`config.mk`:
```
export PLATFORM = ihp-sg13g2
export DESIGN_NAME = sreg_bus_master_flat
export DESIGN_NICKNAME = d
export VERILOG_FILES = /design/src/rtl/sreg_bus_master_pkg.sv /design/src/rtl/sreg_bus_master_if.sv /design/src/rtl/sreg_tx_shifter.sv /design/src/rtl/sreg_bus_master.sv /design/src/flat_wrapper.sv
export SDC_FILE = /design/constraint.sdc
export NUM_CORES = 1
export LEC_CHECK = 0
export ABC_AREA = 1
export BUFFER_PORTS_ARGS = -buffer_cell sg13g2_buf_4
export CORE_MARGIN = 18
export CORE_UTILIZATION = 51
export DETAILED_ROUTE_END_ITERATION = 12
export HOLD_SLACK_MARGIN = 0.02
export PLACE_DENSITY = 0.76
export SLEW_MARGIN = 20
export SYNTH_ARGS = -nofsm -noshare
export SYNTH_HDL_FRONTEND = slang
export SYNTH_SLANG_ARGS = --single-unit
export TNS_END_PERCENT = 100
```
`constraint.sdc`:
```
create_clock -name avr_clk -period 1.7 [get_ports avr_clk]
set_input_delay 0.425 -clock avr_clk [delete_from_list [all_inputs] [get_ports avr_clk]]
set_output_delay 0.425 -clock avr_clk [all_outputs]
set_load 0.05 [all_outputs]
```
`src/rtl/sreg_bus_master_pkg.sv`:
```
// sreg_bus_master_pkg: shared op codes, FSM encoding and width defaults
package sreg_bus_master_pkg;
  localparam int ADDR_W_DEF = 21;
  localparam int DATA_W_DEF = 8;
  typedef enum logic [1:0] {OP_SET_ADDR, OP_INC, OP_WRITE, OP_READ} op_e;
  typedef enum logic [3:0] {
    IDLE, SHIFT_LO, SHIFT_HI, INC_LO, INC_HI, WR_SETUP, WR_STROBE, WR_HOLD, RD_STROBE, RD_DONE
  } state_e;
endpackage

```
`src/rtl/sreg_bus_master_if.sv`:
```
// sreg_bus_master_if: command/response handshake plus CPLD/SRAM bus pins
interface sreg_bus_master_if import sreg_bus_master_pkg::*; #(
  parameter int ADDR_W = ADDR_W_DEF,
  parameter int DATA_W = DATA_W_DEF
);
  logic cmd_valid, cmd_ready, rsp_valid;
  op_e cmd_op;
  logic [ADDR_W-1:0] cmd_addr, cur_addr;
  logic [DATA_W-1:0] cmd_wdata, rsp_rdata, avr_data_out, avr_data_in;
  logic avr_sreg_clk, avr_si, avr_sreg_en, avr_counter, avr_we, avr_oe, avr_data_oe;
  modport master(
    input cmd_valid, cmd_op, cmd_addr, cmd_wdata, avr_data_in,
    output cmd_ready, rsp_valid, rsp_rdata, cur_addr, avr_sreg_clk, avr_si, avr_sreg_en,
           avr_counter, avr_we, avr_oe, avr_data_out, avr_data_oe
  );
  modport slave(
    output cmd_valid, cmd_op, cmd_addr, cmd_wdata, avr_data_in,
    input cmd_ready, rsp_valid, rsp_rdata, cur_addr, avr_sreg_clk, avr_si, avr_sreg_en,
          avr_counter, avr_we, avr_oe, avr_data_out, avr_data_oe
  );
endinterface

```
`src/rtl/sreg_tx_shifter.sv`:
```
// sreg_tx_shifter: MSB-first serializer, one low then one high sclk cycle per bit
module sreg_tx_shifter #(
  parameter int W = 21
) (
  input  logic         clk,
  input  logic         rst,
  input  logic         start,
  input  logic [W-1:0] data,
  output logic         sclk,
  output logic         si,
  output logic         active,
  output logic         done
);
  localparam int CW = W > 1 ? $clog2(W) : 1;
  logic [W-1:0] sh;
  logic [CW-1:0] cnt;
  assign si = active & sh[W-1];
  // done marks the high half of the final bit
  assign done = active & sclk & (cnt == '0);
  always_ff @(posedge clk)
    if (rst) begin
      sh <= '0;
      cnt <= '0;
      sclk <= 1'b0;
      active <= 1'b0;
    end else if (start) begin
      sh <= data;
      cnt <= CW'(W - 1);
      sclk <= 1'b0;
      active <= 1'b1;
    end else if (active) begin
      sclk <= ~sclk;
      if (sclk) begin
        sh <= sh << 1;
        cnt <= cnt - 1'b1;
        active <= cnt != '0;
      end
    end
endmodule

```
`src/rtl/sreg_bus_master.sv`:
```
// sreg_bus_master: loads the CPLD address register serially and strobes SRAM reads/writes
module sreg_bus_master import sreg_bus_master_pkg::*; #(
  parameter int ADDR_W = ADDR_W_DEF,
  parameter int DATA_W = DATA_W_DEF,
  parameter int STROBE_CYC = 4
) (
  input logic avr_clk,
  input logic avr_reset,
  sreg_bus_master_if.master bus
);
  state_e st;
  logic [ADDR_W-1:0] addr_q;
  logic [DATA_W-1:0] rdata_q, dout_q;
  logic [3:0] cnt;
  logic inc_clk, sh_start, sh_clk, sh_si, sh_active, sh_done;
  assign sh_start = bus.cmd_valid && st == IDLE && bus.cmd_op == OP_SET_ADDR;
  sreg_tx_shifter #(.W(ADDR_W)) u_shift (
    .clk(avr_clk), .rst(avr_reset), .start(sh_start), .data(bus.cmd_addr),
    .sclk(sh_clk), .si(sh_si), .active(sh_active), .done(sh_done)
  );
  assign bus.cmd_ready = st == IDLE;
  assign bus.avr_sreg_clk = sh_clk | inc_clk;
  assign bus.avr_si = sh_si;
  assign bus.avr_sreg_en = ~sh_active;
  assign bus.rsp_rdata = rdata_q;
  assign bus.avr_data_out = dout_q;
  always_ff @(posedge avr_clk)
    if (avr_reset) begin
      st <= IDLE;
      addr_q <= '0;
      rdata_q <= '0;
      dout_q <= '0;
      cnt <= '0;
      inc_clk <= 1'b0;
      bus.cur_addr <= '0;
      bus.rsp_valid <= 1'b0;
      bus.avr_counter <= 1'b1;
      bus.avr_we <= 1'b1;
      bus.avr_oe <= 1'b1;
      bus.avr_data_oe <= 1'b0;
    end else begin
      bus.rsp_valid <= 1'b0;
      case (st)
        IDLE: if (bus.cmd_valid)
          case (bus.cmd_op)
            OP_SET_ADDR: begin st <= SHIFT_LO; addr_q <= bus.cmd_addr; end
            OP_INC: begin st <= INC_LO; bus.avr_counter <= 1'b0; end
            OP_WRITE: begin st <= WR_SETUP; bus.avr_data_oe <= 1'b1; dout_q <= bus.cmd_wdata; end
            default: begin st <= RD_STROBE; bus.avr_oe <= 1'b0; cnt <= 4'(STROBE_CYC - 1); end
          endcase
        SHIFT_LO: st <= SHIFT_HI;
        // cur_addr only moves once every bit has been clocked in
        SHIFT_HI: if (sh_done) begin st <= IDLE; bus.cur_addr <= addr_q; end else st <= SHIFT_LO;
        INC_LO: begin st <= INC_HI; inc_clk <= 1'b1; end
        INC_HI: begin
          st <= IDLE;
          inc_clk <= 1'b0;
          bus.avr_counter <= 1'b1;
          bus.cur_addr <= bus.cur_addr + 1'b1;
        end
        WR_SETUP: begin st <= WR_STROBE; bus.avr_we <= 1'b0; cnt <= 4'(STROBE_CYC - 1); end
        WR_STROBE: if (cnt == '0) begin st <= WR_HOLD; bus.avr_we <= 1'b1; end else cnt <= cnt - 1'b1;
        WR_HOLD: begin st <= IDLE; bus.avr_data_oe <= 1'b0; end
        RD_STROBE: if (cnt == '0) begin
          st <= RD_DONE;
          bus.avr_oe <= 1'b1;
          bus.rsp_valid <= 1'b1;
          rdata_q <= bus.avr_data_in;
        end else cnt <= cnt - 1'b1;
        default: st <= IDLE;
      endcase
    end
endmodule

```
`src/flat_wrapper.sv`:
```
// flat-port wrapper written by rule: the top's interface ports become plain ports
module sreg_bus_master_flat import sreg_bus_master_pkg::*;
#(
  parameter int ADDR_W = ADDR_W_DEF,
  parameter int DATA_W = DATA_W_DEF,
  parameter int STROBE_CYC = 4
)
  (avr_clk, avr_reset, bus_cmd_valid, bus_cmd_op, bus_cmd_addr, bus_cmd_wdata, bus_avr_data_in, bus_cmd_ready, bus_rsp_valid, bus_rsp_rdata, bus_cur_addr, bus_avr_sreg_clk, bus_avr_si, bus_avr_sreg_en, bus_avr_counter, bus_avr_we, bus_avr_oe, bus_avr_data_out, bus_avr_data_oe);
  sreg_bus_master_if #(.ADDR_W(ADDR_W), .DATA_W(DATA_W)) bus_i ();
  input logic avr_clk;
  input logic avr_reset;
  input wire logic [$bits(bus_i.cmd_valid)-1:0] bus_cmd_valid;
  input wire logic [$bits(bus_i.cmd_op)-1:0] bus_cmd_op;
  input wire logic [$bits(bus_i.cmd_addr)-1:0] bus_cmd_addr;
  input wire logic [$bits(bus_i.cmd_wdata)-1:0] bus_cmd_wdata;
  input wire logic [$bits(bus_i.avr_data_in)-1:0] bus_avr_data_in;
  output wire logic [$bits(bus_i.cmd_ready)-1:0] bus_cmd_ready;
  output wire logic [$bits(bus_i.rsp_valid)-1:0] bus_rsp_valid;
  output wire logic [$bits(bus_i.rsp_rdata)-1:0] bus_rsp_rdata;
  output wire logic [$bits(bus_i.cur_addr)-1:0] bus_cur_addr;
  output wire logic [$bits(bus_i.avr_sreg_clk)-1:0] bus_avr_sreg_clk;
  output wire logic [$bits(bus_i.avr_si)-1:0] bus_avr_si;
  output wire logic [$bits(bus_i.avr_sreg_en)-1:0] bus_avr_sreg_en;
  output wire logic [$bits(bus_i.avr_counter)-1:0] bus_avr_counter;
  output wire logic [$bits(bus_i.avr_we)-1:0] bus_avr_we;
  output wire logic [$bits(bus_i.avr_oe)-1:0] bus_avr_oe;
  output wire logic [$bits(bus_i.avr_data_out)-1:0] bus_avr_data_out;
  output wire logic [$bits(bus_i.avr_data_oe)-1:0] bus_avr_data_oe;
  assign bus_i.cmd_valid = bus_cmd_valid;
  assign bus_i.cmd_op = bus_cmd_op;
  assign bus_i.cmd_addr = bus_cmd_addr;
  assign bus_i.cmd_wdata = bus_cmd_wdata;
  assign bus_i.avr_data_in = bus_avr_data_in;
  assign bus_cmd_ready = bus_i.cmd_ready;
  assign bus_rsp_valid = bus_i.rsp_valid;
  assign bus_rsp_rdata = bus_i.rsp_rdata;
  assign bus_cur_addr = bus_i.cur_addr;
  assign bus_avr_sreg_clk = bus_i.avr_sreg_clk;
  assign bus_avr_si = bus_i.avr_si;
  assign bus_avr_sreg_en = bus_i.avr_sreg_en;
  assign bus_avr_counter = bus_i.avr_counter;
  assign bus_avr_we = bus_i.avr_we;
  assign bus_avr_oe = bus_i.avr_oe;
  assign bus_avr_data_out = bus_i.avr_data_out;
  assign bus_avr_data_oe = bus_i.avr_data_oe;
  sreg_bus_master #(.ADDR_W(ADDR_W), .DATA_W(DATA_W), .STROBE_CYC(STROBE_CYC)) u_core (.avr_clk(avr_clk), .avr_reset(avr_reset), .bus(bus_i));
endmodule
```
==> qor.yml, run 1 <==
outcome: "finished, violations left"
violations: "max-fanout violations"
syn_inst: 569
finalSetupViolCount: 0
tritoncts: "done"
cellPowerDensity_nw_per_um2: 547.0
insertion_delay_ns: 0.34
drc: 0
hold_path_class: "input port to flop"
drv_slew: 0
dr.pass1.iters: 4
coreArea_um2: 16720
rr_endpoint: "u_core.bus.cur_addr[20]"
rows: 34
netlist_area_um2: 8724
clock_skew_ns: 0.004030
antenna_left: 0
reg2reg_slack_ns: 0.02
via_count: 4369
worstMarginPinSlew_ns: 0.2943
holdBufCountCts: 0
final_hold_viol_count: 0
finalPower_w: 0.006283
dp_hpwl_mm: 13.78
clk_pin_slew_worst_paths_ns: 0.04
cts_buffer_depth: 2
slew_headroom_pct: 88.26
multiInputGateArea_um2: 3186
routabilityCongestion: 0.5240
synth_top_area_share_pct: 56.16
grt_pass1_wl_mm: 27.34
hold_depth: 3
dieArea_um2: 27820
syn_area_per_cell_um2: 15.33
antenna_found_initial: 0
min_from: "bus_avr_data_in[3]"
num_tap_cells: 0
holdWs_ns: 0.2505
synth_ff_type: "dfrbpq_1"
synth.yosys.seq_area_share_pct: 56.16
drv_fanout: 1
crit_path_max_fanout: 4
synth_cell_type_count: 27
rsz0062_at_grt: "yes"
fp.dieW_um: 166.8
drive_above_1_share_pct: 17.48
setup_tns_ns: 0
leakagePower_nw: 391.9
first_iter_violations: 253
gr-total-overflow: 0
n_antenna_cell: 0
cts_max_level: 4
cpPeakStageDelay_ns: 0.21
yosysWarnings: 1
port_buffers: 87
synth_top_cells_by_area: "dfrbpq_1, a21oi_1, o21ai_1"
root_buffer: "buf_4"
ioPinCount: 88
area_delta_synth_final_pct: 31.66
cp_data_required_time_ns: 1.92
yosys.area.top_type: "dfrbpq_1"
clkSinkCount: 100
synth_most_common_cell: "dfrbpq_1"
numCtsBuffers: 17
fin_crit_ns: 1.679
fmax_mhz: 595.7
criticalPathCategory: "flop to flop"
seq_area_um2: 4912
first_global_vias: 4442
synth-seq-cells: 100
r2r_cells: 15
fillCellCount: 834
wl_per_cell_um: 20.66
regToRegStartpoint: "u_core.bus.cur_addr[0]"
min_to: "u_core.bus.rsp_rdata[3]"
start_util_pct: 52.18
path_cells: "nand2_2 > nor2_2 > nand3_1 > nor3_2 > nand4_1 > buf_2 > nor3_2 > nand3_1 > buf_4 > nor3_2 > nand3_1 > nand2_1 > nand2_2 > nand2_2 > a21oi_2"
drv_cap: 0
routed_wl_mm: 16.90
cp-end-kind: "flop"
viasPerCell: 5.341
grt_max_degree: 17
die_h_um: 166.8
synthTopCellsByCount: "dfrbpq_1, inv_1, a21oi_1"
peakVddDrop_mv: 10.37
cp_slowest_cell: "dfrbpq_2"
grtUsageTotal_pct: 8.407
cp.arrival_ns: 1.90
cp-start-kind: "flop"
period_share_pct: 98.74
final_nets: 847
[metal layers]
metal   part of all wire, %  wire length (µm)  vias to the layer above  track usage [%]
Metal5                0.041                 7                        -                0
Metal4                  3.2               548                        2           0.1631
Metal3                   44              7396                      109            13.06
Metal2                   53              8948                     1906            21.42
Metal1                    -                 -                     2352                -
[timing repair]
item                                    4_1_cts  5_1_grt
endpoints found under the setup margin        1       22
setup buffers                                 2        4
resized for setup                             0        5
[power breakdown]
| part | internal, W | total [W] | switching, W |
|---|---|---|---|
| Clock | 0.000751 | 0.00133 | 0.000580 |
| Sequential | 0.00353 | 0.00365 | 0.000114 |
| Combinational | 0.000442 | 0.00130 | 0.000861 |
| Total | 0.00473 | 0.00628 | 0.00155 |
[critical path, delay by kind of cell (launching register included)]
family          cells  cell delay [ns]
simple gates       12             1.09
buf+inv             2             0.22
flops               1             0.21
compound gates      1             0.05
[layout make-up]
| cell class | count | share of cell area, % |
|---|---|---|
| Timing Repair Buffer | 141 | 14.87 |
| Multi-Input combinational cell | 358 | 27.74 |
| Clock buffer | 20 | 3.602 |
| Tie cell | 100 | 6.319 |
| Inverter | 87 | 4.139 |
| Clock inverter | 12 | 0.5687 |
| Sequential cell | 100 | 42.76 |
[state kept, by name, indices dropped and copies added (netlist names), 4 cells and up]
name	cells
u_core.u_shift.sh	21
u_core.bus.cur_addr	21
u_core.bus.rsp_rdata	8
u_core.u_shift.cnt	5
u_core.st	4
u_core.cnt	4
u_core.bus.avr_data_out	8
u_core.addr_q	21
[placed cells by master, fill, tap and decap left out, drive strengths merged]
| cell type | netlist | layout |
|---|---|---|
| buf | 23 | 161 |
| tiehi | 1 | 100 |
| dfrbpq | 100 | 100 |
| inv | 87 | 99 |
| a21oi | 85 | 85 |
| nand2 | 81 | 81 |
| o21ai | 77 | 77 |
| nor2 | 42 | 42 |
| nor3 | 23 | 23 |
| a22oi | 13 | 13 |
| nand3 | 13 | 13 |
| a21o | 4 | 4 |
| a221oi | 4 | 4 |
| nand2b | 3 | 3 |
| nor4 | 3 | 3 |
| nand3b | 3 | 3 |
| nor2b | 3 | 3 |
| xor2 | 1 | 1 |
| nand4 | 1 | 1 |
| and2 | 1 | 1 |
| and3 | 1 | 1 |
[cell families after synthesis]
group           Yosys count  synth area share [%]
buf+inv                 110                 7.363
xor+xnor                  1                0.1664
simple gates            174                 16.45
compound gates          183                 19.78
flops                   100                 56.16
other cells               1               0.08320
[worst max-delay path by stage]
stage	startpoint	endpoint	slack, ns	cells after the start
after CTS	u_core.bus.cur_addr[0]	u_core.bus.cur_addr[20]	0.01	14
final	u_core.bus.cur_addr[0]	u_core.bus.cur_addr[20]	0.02	15
after floorplan	u_core.bus.cur_addr[1]	u_core.bus.cur_addr[20]	-0.06	13
after global placement	u_core.bus.cur_addr[0]	u_core.bus.cur_addr[20]	0.09	13
after global routing	u_core.bus.cur_addr[0]	u_core.bus.cur_addr[20]	-0.12	15
after detailed placement	u_core.bus.cur_addr[1]	u_core.bus.cur_addr[20]	-0.06	13
[stage by stage]
stage,util (%),cells,area (µm²),setup WS [ns]
2_1_floorplan,-,668,9458,-0.06066
3_3_place_gp,65.44,780,10940,0.08609
3_5_place_dp,65.44,780,10940,-0.05845
4_1_cts,68.44,814,11440,0.01456
5_1_grt,68.70,818,11490,-0.1153
6_report,68.70,818,11490,0.02142
(Power assumes the default switching activity.)
==> run 2, diff against run 1 <==
--- a/config.mk
+++ b/config.mk
@@ -8,10 +8,11 @@
 export ABC_AREA = 1
 export BUFFER_PORTS_ARGS = -buffer_cell sg13g2_buf_4
 export CORE_MARGIN = 18
-export CORE_UTILIZATION = 51
+export CORE_UTILIZATION = 55
 export DETAILED_ROUTE_END_ITERATION = 12
 export HOLD_SLACK_MARGIN = 0.02
-export PLACE_DENSITY = 0.76
+export PLACE_DENSITY = 0.78
+export SETUP_SLACK_MARGIN = 0.5
 export SLEW_MARGIN = 20
 export SYNTH_ARGS = -nofsm -noshare
 export SYNTH_HDL_FRONTEND = slang
==> constraint.sdc (replaced) <==
create_clock -name avr_clk -period 2.1 [get_ports avr_clk]
set_input_delay 0.525 -clock avr_clk [delete_from_list [all_inputs] [get_ports avr_clk]]
set_output_delay 0.525 -clock avr_clk [all_outputs]
set_load 0.05 [all_outputs]
==> run 2 against run 1 <==
Compared with the run above: the flow still finishes with violations (max-fanout violations); clock-buffer cell count unchanged; highest routed layer is now Metal4; maximum frequency decreased by 5.9%; global-route usage increased by 0.86 points.
==> qor.yml, run 2 (same netlist as run 1, synthesis figures left out) <==
routabilityCongestion: 0.5246  # +0.11%
grt_max_degree: 17  # unchanged
drv_cap: 0  # unchanged
cts_buffer_depth: 2  # unchanged
cp.arrival_ns: 2.00  # +0.10 ns
setup_tns_ns: 0  # unchanged
drc: 0  # unchanged
final_nets: 877  # +3.5%
hold_depth: 2  # -1
fp.dieW_um: 161.9  # -2.9%
crit_path_max_fanout: 4  # unchanged
rsz0062_at_grt: "yes"
gr-total-overflow: 0  # unchanged
worstMarginPinSlew_ns: 0.2263  # -0.06804 ns
route.metal3.wl_mm: 7.529  # +1.8%
metal2Wirelength_mm: 9.379  # +4.8%
reg2reg_slack_ns: 0.32  # +0.30 ns
cp-end-kind: "flop"
reg_top3: "u_core.addr_q (21), u_core.bus.cur_addr (21), u_core.u_shift.sh (21)"
drive_above_1_share_pct: 19.69  # +2.2 points
die_h_um: 161.9  # -2.9%
finalSetupViolCount: 0  # unchanged
grt_pass1_wl_mm: 27.86  # +1.9%
dr.pass1.iters: 4  # unchanged
insertion_delay_ns: 0.34  # about the same
clk_pin_slew_worst_paths_ns: 0.04  # about the same
root_buffer: "buf_4"
clock_skew_ns: 0.004354  # +0.0003243 ns
numCtsBuffers: 17  # unchanged
wl_metal4_um: 796  # +45%
via_count: 4522  # +3.5%
routed_wl_mm: 17.71  # +4.8%
coreArea_um2: 15630  # -6.5%
layout_common_cells: "tiehi, inv_1, dfrbpq_1"
area_delta_synth_final_pct: 35.13
leakagePower_nw: 318.0  # -19%
slew_headroom_pct: 90.98  # +2.7 points
cts_max_level: 4  # unchanged
drv_fanout: 1  # unchanged
num_tap_cells: 0  # unchanged
criticalPathCategory: "flop to flop"
cellPowerDensity_nw_per_um2: 439.1  # -20%
final_common_cell: "tiehi"
holdBufCountCts: 0  # unchanged
period_share_pct: 84.93  # -14 points
violations: "max-fanout violations"
n_antenna_cell: 0  # unchanged
wl_per_cell_um: 20.88  # +1.1%
antenna_found_initial: 0  # unchanged
place_inst: 773  # -0.90%
grtUsageTotal_pct: 9.263  # +0.86 points
fin_cells: 848  # +3.7%
fin_crit_ns: 1.783  # +0.1048 ns
rows: 33  # -2.9%
post-route-util_pct: 75.43  # +6.7 points
cp_data_required_time_ns: 2.32  # +0.40 ns
clkSinkCount: 100  # unchanged
peakVddDrop_mv: 10.78  # +3.9%
final_hold_viol_count: 0  # unchanged
antenna_left: 0  # unchanged
start_util_pct: 55.82  # +3.6 points
outcome: "finished, violations left"
first_iter_violations: 222  # -12%
dp_hpwl_mm: 13.38  # -2.9%
dieArea_um2: 26220  # -5.7%
port_buffers: 87  # unchanged
fmax_mhz: 560.7  # -5.9%
first_global_vias: 4471  # +0.65%
drv_slew: 0  # unchanged
tritoncts: "done"
r2r_cells: 16  # +1
cp-start-kind: "flop"
ioPinCount: 88  # unchanged
viasPerCell: 5.333  # -0.16%
hold_path_class: "flop to flop"
[run 2: layout make-up]
type / instances / area [µm²]
Timing Repair Buffer: 171 / 1931
Clock inverter: 12 / 65.32
Fill cell: 682 / 3839
Sequential cell: 100 / 4915
Inverter: 87 / 480.8
Multi-Input combinational cell: 358 / 3257
Clock buffer: 20 / 413.7
Tie cell: 100 / 725.8
[run 2: timing repair]
item                                    4_1_cts  5_1_grt
endpoints found under the hold margin         0        0
gates resized for setup                       5       39
endpoints found under the setup margin       26       56
pin swaps                                     7       13
setup buffers                                28       15
[run 2: path summary, 6_finish.rpt]
kind	start	end
worst max-delay path	u_core.bus.cur_addr[0]	u_core.bus.cur_addr[20]
worst min-delay path	u_core.cnt[3]	u_core.cnt[3]
worst max register to register	u_core.bus.cur_addr[0]	u_core.bus.cur_addr[20]
worst min register to register	u_core.cnt[3]	u_core.cnt[3]
[run 2: routing by layer]
| metal | vias up | share of wire, % | track usage [%] |
|---|---|---|---|
| Metal5 | - | 0 | 0 |
| Metal4 | 0 | 4.5 | 0.03481 |
| Metal3 | 133 | 43 | 13.99 |
| Metal2 | 1976 | 53 | 24.25 |
| Metal1 | 2413 | - | - |
[run 2: per-stage QoR]
step | cell area, µm² | worst slack, ns | power (W) | hold WS, ns
final | 11790 | 0.3166 | 0.005176 | 0.2828
after global placement | 10850 | 0.3083 | 0.003967 | 0.2673
after global routing | 11790 | 0.1995 | 0.005406 | 0.2973
after detailed placement | 10850 | 0.2153 | 0.003999 | 0.2728
after CTS | 11550 | 0.4684 | 0.005093 | 0.2849
after floorplan | 9458 | 0.3393 | 0.003659 | 0.2550
[run 2: critical path, stage by stage, from the launching register on]
cell and delay [ns]:
dfrbpq_2 0.20, nand2_2 0.06, nor2_2 0.09, nand3_1 0.10, buf_1 0.10, nor3_2 0.08, buf_1 0.09, nand4_1 0.16
nor3_2 0.12, nand3_1 0.09, buf_4 0.10, nor3_2 0.11, nand3_1 0.14, nand2_2 0.07, nand2_2 0.05, nand2_2 0.04
a21oi_2 0.05
[run 2: where the power goes]
part / total, W / switching [W] / internal, W
Sequential: 0.00296 / 0.0000947 / 0.00286
Clock: 0.00109 / 0.000479 / 0.000609
Combinational: 0.00113 / 0.000734 / 0.000396
==> run 3, diff against run 2 <==
--- a/config.mk
+++ b/config.mk
@@ -8,10 +8,10 @@
 export ABC_AREA = 1
 export BUFFER_PORTS_ARGS = -buffer_cell sg13g2_buf_4
 export CORE_MARGIN = 18
-export CORE_UTILIZATION = 55
+export CORE_UTILIZATION = 51
 export DETAILED_ROUTE_END_ITERATION = 12
 export HOLD_SLACK_MARGIN = 0.02
-export PLACE_DENSITY = 0.78
+export PLACE_DENSITY = 0.76
 export SETUP_SLACK_MARGIN = 0.5
 export SLEW_MARGIN = 20
 export SYNTH_ARGS = -nofsm -noshare
==> constraint.sdc (replaced) <==
create_clock -name avr_clk -period 1.5 [get_ports avr_clk]
set_input_delay 0.375 -clock avr_clk [delete_from_list [all_inputs] [get_ports avr_clk]]
set_output_delay 0.375 -clock avr_clk [all_outputs]
set_load 0.05 [all_outputs]
==> run 3 against run 2 <==
Compared with the run above: the flow finishes with violations (max-fanout violations, negative setup slack); global-route usage grew 2.4 points; die area grew 6.1%; worst setup slack lost 0.60 ns; hold slack lost 0.081 ns; routed wire length grew 59%; clock-buffer cell count is the same; first-iteration DRC count grew 140%; sequential share of layout area shrank 7.9 points; largest power group unchanged.
==> qor.yml, run 3 (same netlist as run 1, synthesis figures left out) <==
rows: 34  # +3.0%
criticalPathCategory: "flop to flop"
layout_common_cells: "buf_1, tiehi, buf_8"
top_layer_used: "Metal5"
insertion_delay_ns: 0.34  # about the same
cp-end-kind: "flop"
hold_path_class: "input port to flop"
post-route-util_pct: 88.44  # +13 points
rsz0062_at_grt: "yes"
final_common_cell: "buf_1"
cp_data_required_time_ns: 1.72  # -0.60 ns
fillCellCount: 447  # -34%
first_iter_violations: 541  # +140%
drive_above_1_share_pct: 40.20  # +21 points
drc: 0  # unchanged
grt_max_degree: 17  # unchanged
route.metal3.wl_mm: 10.53  # +40%
holdWs_ns: 0.2016  # -0.08117 ns
cts_max_level: 4  # unchanged
r2r_cells: 13  # -3
violations: "max-fanout violations, negative setup slack"
coreArea_um2: 16720  # +7.0%
setup_ws_ns: -0.2788  # -0.5953 ns
drv_cap: 0  # unchanged
via_count: 5880  # +30%
antenna_found_initial: 0  # unchanged
seq_area_um2: 4995  # +1.6%
drv_fanout: 1  # unchanged
clock_skew_ns: 0.006848  # +0.002494 ns
grt_pass1_wl_mm: 37.07  # +33%
final_nets: 1014  # +16%
dp_hpwl_mm: 13.93  # +4.1%
antenna_left: 0  # unchanged
port_buffers: 87  # unchanged
cts_buffer_depth: 2  # unchanged
dr.pass1.iters: 4  # unchanged
root_buffer: "buf_4"
wl_per_cell_um: 28.63  # +37%
fp.dieW_um: 166.8  # +3.0%
routabilityCongestion: 0.5306  # +1.1%
drv_slew: 0  # unchanged
slew_headroom_pct: 91.29  # +0.31 points
crit_path_max_fanout: 3  # -1
reg_top3: "u_core.addr_q (21), u_core.bus.cur_addr (21), u_core.u_shift.sh (21)"
clkSinkCount: 100  # unchanged
tritoncts: "done"
fin_cells: 985  # +16%
hold_depth: 3  # +1
multiInputGateArea_um2: 3690  # +13%
start_util_pct: 52.18  # -3.6 points
worstMarginPinSlew_ns: 0.2184  # -0.007861 ns
fin_crit_ns: 1.779  # -0.004657 ns
period_share_pct: 118.6  # +34 points
viasPerCell: 5.970  # +12%
cellPowerDensity_nw_per_um2: 598.8  # +36%
finalSetupViolCount: 6  # +6
grtUsageTotal_pct: 11.66  # +2.4 points
die_h_um: 166.8  # +3.0%
numCtsBuffers: 17  # unchanged
metal2Wirelength_mm: 14.45  # +54%
place_ws_ns: -0.007317  # -0.2226 ns
design_area_um2: 14790  # +25%
final_hold_viol_count: 0  # unchanged
place_area_um2: 11250  # +3.7%
first_global_vias: 5404  # +21%
fmax_mhz: 562.2  # +0.26%
place_inst: 784  # +1.4%
cp.arrival_ns: 2.00  # about the same
num_tap_cells: 0  # unchanged
leakagePower_nw: 297.5  # -6.4%
routed_wl_mm: 28.20  # +59%
wl_metal4_mm: 3.206  # +300%
peakVddDrop_mv: 14.69  # +36%
n_antenna_cell: 0  # unchanged
outcome: "finished, violations left"
gr-total-overflow: 0  # unchanged
ioPinCount: 88  # unchanged
cp-start-kind: "flop"
area_delta_synth_final_pct: 69.49
clk_pin_slew_worst_paths_ns: 0.04  # about the same
dieArea_um2: 27820  # +6.1%
## run 3: cell count changes in the layout (fill, tap and decap cells not counted), moves of 44 or more
cell / previous run / this run
buf_8: 17 / 89
dfrbpq_1: 91 / 47
buf_4: 90 / 46
dfrbpq_2: 9 / 53
nand2_2: 12 / 64
nand2_1: 69 / 17
buf_1: 69 / 142
## run 3: worst max-delay path, cell delays in order, from the launching register on
cell,delay (ns)
dfrbpq_2,0.21
nand2_2,0.07
nor2_2,0.08
nand3_1,0.14
nor3_2,0.13
nand4_1,0.18
nor3_2,0.12
nand3_1,0.22
nor3_2,0.15
nand3_1,0.13
nand2_1,0.09
nand2_2,0.05
nand2_2,0.04
a21oi_2,0.05
## run 3: layer usage
| layer | track usage, % | vias up |
|---|---|---|
| Metal5 | 0 | - |
| Metal4 | 2.251 | 2 |
| Metal3 | 15.61 | 446 |
| Metal2 | 31.00 | 2742 |
| Metal1 | - | 2690 |
## run 3: what timing repair did
item / 4_1_cts / 5_1_grt
pin swaps: 30 / 41
resized for setup: 224 / 79
hold buffers: 0 / 0
setup buffers: 134 / 35
endpoints found under the setup margin: 142 / 145
cloned: 0 / 0
## run 3: path summary, 6_finish.rpt
path	start	end	slack [ns]
worst max-delay path	u_core.bus.cur_addr[0]	u_core.bus.cur_addr[20]	-0.28
worst min-delay path	bus_avr_data_in[3]	u_core.bus.rsp_rdata[3]	0.20
worst max register to register	u_core.bus.cur_addr[0]	u_core.bus.cur_addr[20]	-0.28
worst min register to register	u_core.u_shift.sh[0]	u_core.u_shift.sh[0]	0.30
## run 3: metrics by stage
step / TNS, ns / power [W]
floorplan: -0.6789 / 0.005302
global placement: 0 / 0.005730
detailed placement: -0.01182 / 0.005790
CTS: 0 / 0.008196
global route: -1.922 / 0.009175
finish: -1.013 / 0.008854
## run 3: where the power goes
| group | switching [W] | internal, W |
|---|---|---|
| Combinational | 0.00169 | 0.00140 |
| Sequential | 0.000154 | 0.00404 |
| Clock | 0.000721 | 0.000852 |
## run 3: cell type report
type                            count  area share [%]
Clock buffer                       20           2.798
Tie cell                          100           4.909
Clock inverter                     12          0.4418
Multi-Input combinational cell    358           24.96
Inverter                           87           3.902
Sequential cell                   100           33.78
Timing Repair Buffer              308           29.21
